[src/rtl/dmem_responder.sv]
// Data-memory responder: one word load/store per handshake, WAIT_CYCLES wait states, one-cycle response strobe.
// Latency: response WAIT_CYCLES+1 edges after acceptance. Backpressure: req_ready low while in flight, no queueing.
// Optional DMEM_RESPONDER_PERF_EN adds rd_count/wr_count for successful accesses.
module dmem_responder #(
    parameter int DEPTH       = 64,
    parameter int WAIT_CYCLES = 2
) (
    input  logic        clk,
    input  logic        reset,
    input  logic        req_valid,
    output logic        req_ready,
    input  logic        req_we,
    input  logic [31:0] req_addr,
    input  logic [31:0] req_wdata,
    output logic        rsp_valid,
    output logic [31:0] rsp_rdata,
    output logic        rsp_err,
    output logic        busy
`ifdef DMEM_RESPONDER_PERF_EN
    ,
    output logic [31:0] rd_count,
    output logic [31:0] wr_count
`endif
);
    localparam int          AW    = $clog2(DEPTH);
    localparam logic [31:0] LIMIT = 32'(DEPTH * 4);

    typedef enum logic [1:0] {S_IDLE, S_WAIT, S_RESP} state_t;

    state_t      r_state;
    state_t      w_next;
    logic [3:0]  r_cnt;
    logic        r_we;
    logic [31:0] r_addr;
    logic [31:0] r_wdata;
    logic [31:0] r_rdata;
    logic        r_err;
    logic [31:0] r_mem [DEPTH];

    logic          w_accept;
    logic          w_access;
    logic          w_err;
    logic [AW-1:0] w_idx;

    assign w_accept  = req_valid && (r_state == S_IDLE);
    assign w_access  = (r_state == S_WAIT) && (r_cnt == 4'd0);
    assign w_err     = (r_addr[1:0] != 2'b00) || (r_addr >= LIMIT);
    assign w_idx     = r_addr[AW+1:2];

    assign req_ready = (r_state == S_IDLE);
    assign busy      = (r_state != S_IDLE);
    assign rsp_valid = (r_state == S_RESP);
    assign rsp_rdata = r_rdata;
    assign rsp_err   = r_err;

    always_comb begin
        w_next = r_state;
        case (r_state)
            S_IDLE:  if (w_accept) w_next = S_WAIT;
            S_WAIT:  if (r_cnt == 4'd0) w_next = S_RESP;
            S_RESP:  w_next = S_IDLE;
            default: w_next = S_IDLE;
        endcase
    end

    always_ff @(posedge clk or negedge reset) begin
        if (!reset) begin
            r_state <= S_IDLE;
            r_cnt   <= 4'd0;
            r_we    <= 1'b0;
            r_addr  <= 32'd0;
            r_wdata <= 32'd0;
            r_rdata <= 32'd0;
            r_err   <= 1'b0;
        end else begin
            r_state <= w_next;
            if (w_accept) begin
                r_cnt   <= 4'(WAIT_CYCLES);
                r_we    <= req_we;
                r_addr  <= req_addr;
                r_wdata <= req_wdata;
            end else if ((r_state == S_WAIT) && (r_cnt != 4'd0)) begin
                r_cnt <= r_cnt - 4'd1;
            end
            // Stores leave rsp_rdata holding the last load result.
            if (w_access) begin
                r_err <= w_err;
                if (w_err)
                    r_rdata <= 32'd0;
                else if (!r_we)
                    r_rdata <= r_mem[w_idx];
            end
        end
    end

    // Array has no reset; a reset during WAIT keeps w_access low so nothing commits.
    always_ff @(posedge clk) begin
        if (w_access && r_we && !w_err)
            r_mem[w_idx] <= r_wdata;
    end

`ifdef DMEM_RESPONDER_PERF_EN
    always_ff @(posedge clk or negedge reset) begin
        if (!reset) begin
            rd_count <= 32'd0;
            wr_count <= 32'd0;
        end else if (w_access && !w_err) begin
            if (r_we)
                wr_count <= wr_count + 32'd1;
            else
                rd_count <= rd_count + 32'd1;
        end
    end
`endif

endmodule

[config.mk]
export PLATFORM = ihp-sg13g2
export DESIGN_NAME = dmem_responder
export DESIGN_NICKNAME = d
export VERILOG_FILES = /design/src/rtl/dmem_responder.sv
export SDC_FILE = /design/constraint.sdc
export NUM_CORES = 2
export LEC_CHECK = 0
export BUFFER_PORTS_ARGS = -buffer_cell sg13g2_buf_2
export CAP_MARGIN = 20
export CORE_AREA = 18 18 632 758
export CTS_CLUSTER_SIZE = 5
export DETAILED_ROUTE_END_ITERATION = 7
export DIE_AREA = 0 0 650 776
export GPL_ROUTABILITY_DRIVEN = 0
export PLACE_DENSITY_LB_ADDON = 0.08
export SYNTH_ARGS = -nofsm -noshare
export SYNTH_HDL_FRONTEND = slang
export SYNTH_SLANG_ARGS = --single-unit
export TNS_END_PERCENT = 50
[constraint.sdc]
create_clock -name clk -period 1.74 [get_ports clk]
set_input_delay 0.435 -clock clk [delete_from_list [all_inputs] [get_ports clk]]
set_output_delay 0.435 -clock clk [all_outputs]
set_load 0.01 [all_outputs]
== Word-level counts from Yosys, hierarchy flattened ==
Memories as Yosys holds them, arrays and structs flattened.
Cells that the tools add are included.
Widths: inputs -> output; s select.

* $add $sub $neg: 1
* Magnitude comparators: 1
* Eq/ne operators: 5
* Mux-type cells: 9
* Reductions and logical operators: 15

{| class="wikitable"
|+ Operators by type and width
! operator !! count
|-
| $mux 32 || 2
|-
| $ge 32x9->1 const B || 1
|-
| $mux 4 || 2
|-
| $reduce_bool 2->1 || 3
|-
| $logic_and 1x1->1 || 5
|-
| $logic_not 4->1 || 1
|-
| $mux 2 || 2
|-
| $ne 2x1->1 const B || 2
|-
| $pmux 2 s2 || 1
|-
| $reduce_and 2->1 || 2
|-
| $reduce_bool 4->1 || 1
|-
| $sub 4x1->4 const B || 1
|-
| $eq 2x1->1 const B || 1
|-
| $eq 2x2->1 const B || 1
|-
| $logic_not 2->1 || 1
|-
| $mux 1 || 2
|-
| $ne 2x2->1 const B || 1
|-
| $logic_not 1->1 || 1
|-
| $logic_or 1x1->1 || 1
|}

* Register bits after elaboration: 104
* Bits in writable memories: 2,048
* Input bits: 68
* Output and inout bits: 36
* Logic and storage cells: 39
* Memories kept: 1

{| class="wikitable"
|+ Memories
! name !! words !! width !! read ports !! clocked after Yosys merged registers in !! write ports !! line !! source
|-
| r_mem || 64 || 32 || 1 || 0 || 1 || 38 || <nowiki>logic [31:0] r_mem [DEPTH];</nowiki>
|}

== Logic depth before layout (Yosys ltp) ==
* Depth in word-level cells: 6
* Mapped depth: 16
* Mapped depth without buffers: 8

== Worst setup path before layout ==
No wires, ideal clock.

* Path kind: reg-to-reg
* Start point: register r_addr[20]
* End point: memory r_mem[17][11]
* Setup time: 0.118 ns
* Arrival time: 1.459 ns
* Required time: 1.622 ns
* Slack: 0.164 ns
* Stages on the path, launching flop included: 14
* Path buffers: 6
* Period minus slack after synthesis: 1.576 ns
* Path through: dfrbpq_1 nor4_2 nand4_1 nor2_2 buf_8 and2_2 buf_8 buf_16 and3_2 buf_8 nand2_2 buf_8 buf_16 mux2_1

* Longest elaborated chain between the ends: 6

{| class="wikitable"
|+ Ends and longest elaborated chain
! item !! line !! source
|-
| start, declared || 34 || <nowiki>logic [31:0] r_addr;</nowiki>
|-
| start signal, assigned || 80 || <nowiki>r_addr <= req_addr;</nowiki>
|-
| $ge 32x9->1 || 47 || <nowiki>assign w_err = (r_addr[1:0] != 2'b00) || (r_addr >= LIMIT);</nowiki>
|-
| $logic_or 1x1->1 || 47 ||
|-
| $logic_not 1->1 || 98 || <nowiki>if (w_access && r_we && !w_err)</nowiki>
|-
| $logic_and 1x1->1 || 98 ||
|-
| $mux 1 || 98 ||
|-
| $mux 1 (implied by the code) || 99 || <nowiki>r_mem[w_idx] <= r_wdata;</nowiki>
|-
| end, declared || 38 ||
|}

No other way between the ends.

== Final worst setup path ==
* Start point: register r_addr[2]
* End point: register r_rdata[10] (netlist: rsp_rdata[10])

* Longest elaborated chain between the ends: 4
* Elaborated cells on any way between the ends: 7
* Those cells by class: 1 x order compare; 1 x eq/ne; 2 x mux; 2 x reduce/logical; 1 x memory

{| class="wikitable"
|+ Ends and longest elaborated chain
! item !! line !! source
|-
| $ge 32x9->1 || 47 ||
|-
| $logic_or 1x1->1 || 47 ||
|-
| $ne 2x1->1 (no line) || - ||
|-
| $reduce_and 2->1 (no line) || - ||
|-
| end signal, assigned || 91 || <nowiki>r_rdata <= r_mem[w_idx];</nowiki>
|-
| end, declared || 36 || <nowiki>logic [31:0] r_rdata;</nowiki>
|}

Several ways; a longest one is shown, not always the timed one. The select of a mux whose other input is x is not followed.
A chain may end at the register's enable or synchronous reset.

==> results.ini <==
[floorplanning]
row_count = 195
initial_core_util_pct = 40.9
n_tap_cell = 0
pin_count = 104
die_h_um = 776
core_area_um2 = 452000
die-area_um2 = 504000
die_x_um = 650

[cts]
clk_path_buf_depth = 4
root_buffer = buf_16
clock-sinks = 2152
tritoncts = built
numCtsBuffers = 504
clk_pin_slew_ps = 20
cts_max_level = 6
clk_latency_ps = 470

[cells_and_area]
final_cell_mix = mux2_1, dfrbpq_1, tiehi
multi_input_comb_area_um2 = 66700
fin_nets = 11200
drive_gt1_share_pct = 19.1
regArea_um2 = 105000
final_util_pct = 54.9
area_growth_pct = 34.5
layout_commonest_cell = mux2_1
nFillCells = 22700

[sta]
slew-limit-headroom_pct = 74.5
hold_violations = 0
tightest_slew_ps = 639
drv_fanout = 4
timing.fmax_ghz = 0.498
fin_crit_ps = 2010
setup_violations = 1212
fin_crit_sh_pct = 115
fin_ws_ps = -269
rsz0062_at_grt = yes
clock_skew_ps = 25.0
maxSlewViolCount = 0
setup_tns_ps = -76520

[worst_setup_path]
critPathArrivalTime_ps = 2350
worstSetupPathType = reg2reg
start_kind = register
critPathMaxFanout = 8
end_kind = register
worstPathRequired_ps = 2080

[status]
status = complete, but fails checks
failed_checks = max-fanout violations, negative setup slack

[routing]
metal3_length_um = 227000
vias_per_cell = 6.19
metal4RoutedLength_um = 13000
initialDrtViolationCount = 4145
drc_errors = 0
dr_total_vias = 69300
drt-metal2-wl_um = 266000
ant_nets = 0
drt-total-wl_um = 506000
drt_first_pass_iters = 5
wl_per_cell_um = 45.2

[placement]
portBuffers = 103
hpwl_um = 387000

[yosys]
synth_warnings = 1
syn_avg_cell_area_um2 = 25.3
syn-instance-count = 7292
synth_seq_cells = 2152
synth-seq-area-share_pct = 57.1
netlist-cell-type-count = 36
syn_area_um2 = 185000
synth_ff_type = dfrbpq_1

[min_path]
hold_class = in2reg

[pwr]
vdd_drop_max_v = 0.0163
powerDensity_nw_per_um2 = 709
power_leakage_nw = 15000
total_power_mw = 176

[run]
cap_violations = 0

[global_route]
globalRouteTotalUtil_pct = 12.6
grt_pass1_wl_um = 695000
antenna_found_initial = 25
grt_pass1_vias = 73600
grt_max_degree = 9
grt_overflow = 0

==> sequential cells by signal (all words and copies together), names as in the netlist <==
name	flops
r_cnt	4
r_mem	2048
rsp_rdata	32
r_we	1
r_wdata	32
r_addr	32
r_state	2
rsp_err	1
==> worst paths after layout <==
| check | start | end | slack (ps) | depth (start not counted) |
|---|---|---|---|---|
| worst min register to register | r_mem[47][6]$_DFFE_PP_ | r_mem[47][6]$_DFFE_PP_ | 310 | 1 |
| max in group asynchronous | reset | rsp_rdata[28]$_DFFE_PN0P_ | 830 | 2 |
| min in group asynchronous | reset | rsp_rdata[30]$_DFFE_PN0P_ | 520 | 1 |
| worst max-delay path | r_addr[2]$_DFFE_PN0P_ | rsp_rdata[10]$_DFFE_PN0P_ | -270 | 11 |
| worst max register to register | r_addr[2]$_DFFE_PN0P_ | rsp_rdata[10]$_DFFE_PN0P_ | -270 | 11 |
| worst min-delay path | req_wdata[4] | r_wdata[4]$_DFFE_PN0P_ | 180 | 2 |
==> routing by layer <==
metal | GRT usage [%] | part of all wire (%) | vias up
Metal1 | - | - | 34400
Metal2 | 30.4 | 53 | 33500
Metal3 | 20.5 | 45 | 1390
Metal4 | 0.227 | 2.6 | 17
Metal5 | 0.00993 | 0.038 | -
==> cell families (layout without fill, tap and decap cells) <==
| family | Yosys count | after routing | synth area share (%) |
|---|---|---|---|
| AOI/OAI and AO/OA | 1087 | 1087 | 6.39 |
| buffers and inverters | 902 | 2744 | 7.01 |
| DFF | 2152 | 2152 | 57.1 |
| and+or+nand+nor | 505 | 505 | 2.36 |
| muxes | 2645 | 2645 | 27.2 |
| other | 1 | 2057 | 0.00393 |
==> critical path, stage by stage, from the launching register on <==
cell and delay (ps):
dfrbpq_2 210, buf_8 110, and2_2 110, buf_8 90
buf_8 90, buf_8 90, a22oi_1 110, a21oi_1 90
o21ai_1 350, nand3_1 400, nor3_2 150, o21ai_1 70
==> through the flow <==
stage               setup WS (ps)  instances  cell area, um2  hold WS [ps]
floorplan                     164       9339          200000           288
global placement             -660      10400          214000           300
detailed placement           -708      10400          214000           308
CTS                          -301      11100          245000          1.00
global route                 -386      11200          248000          8.32
finish                       -269      11200          248000           183
==> cells in the mapped netlist, drive strengths merged (25+ instances only) <==
master | number | area share (%)
a21o | 28 | 0.19
a21oi | 134 | 0.66
a221oi | 197 | 1.5
a22oi | 427 | 2.5
and2 | 32 | 0.16
buf | 877 | 6.9
dfrbpq | 2152 | 57
inv | 25 | 0.081
mux2 | 2535 | 25
mux4 | 110 | 2.3
nand2 | 131 | 0.57
nand2b | 37 | 0.18
nand3 | 32 | 0.16
nor2 | 173 | 0.69
o21ai | 301 | 1.5
==> timing repair <==
| item | in CTS | in global routing |
|---|---|---|
| setup buffers | 107 | 76 |
| setup endpoints to repair | 2079 | 2073 |
| gates resized for setup | 564 | 194 |
| endpoints found under the hold margin | 58 | 4 |
| pin swaps | 158 | 94 |
| hold buffers | 58 | 4 |
==> final cells by class <==
cell class / instances / share of cell area [%]
Antenna cell: 9 / 0.0197
Clock buffer: 522 / 9.52
Inverter: 25 / 0.0738
Multi-Input combinational cell: 4237 / 26.9
Sequential cell: 2152 / 42.4
Tie cell: 2048 / 5.98
Timing Repair Buffer: 2197 / 15.1
==> where the power goes <==
group	switching [mW]	internal, mW	total [mW]
Clock	18.7	43.4	62.1
Combinational	24.4	20.1	44.4
Sequential	1.42	68.2	69.6
No activity file was read; power rests on OpenSTA's default activity.
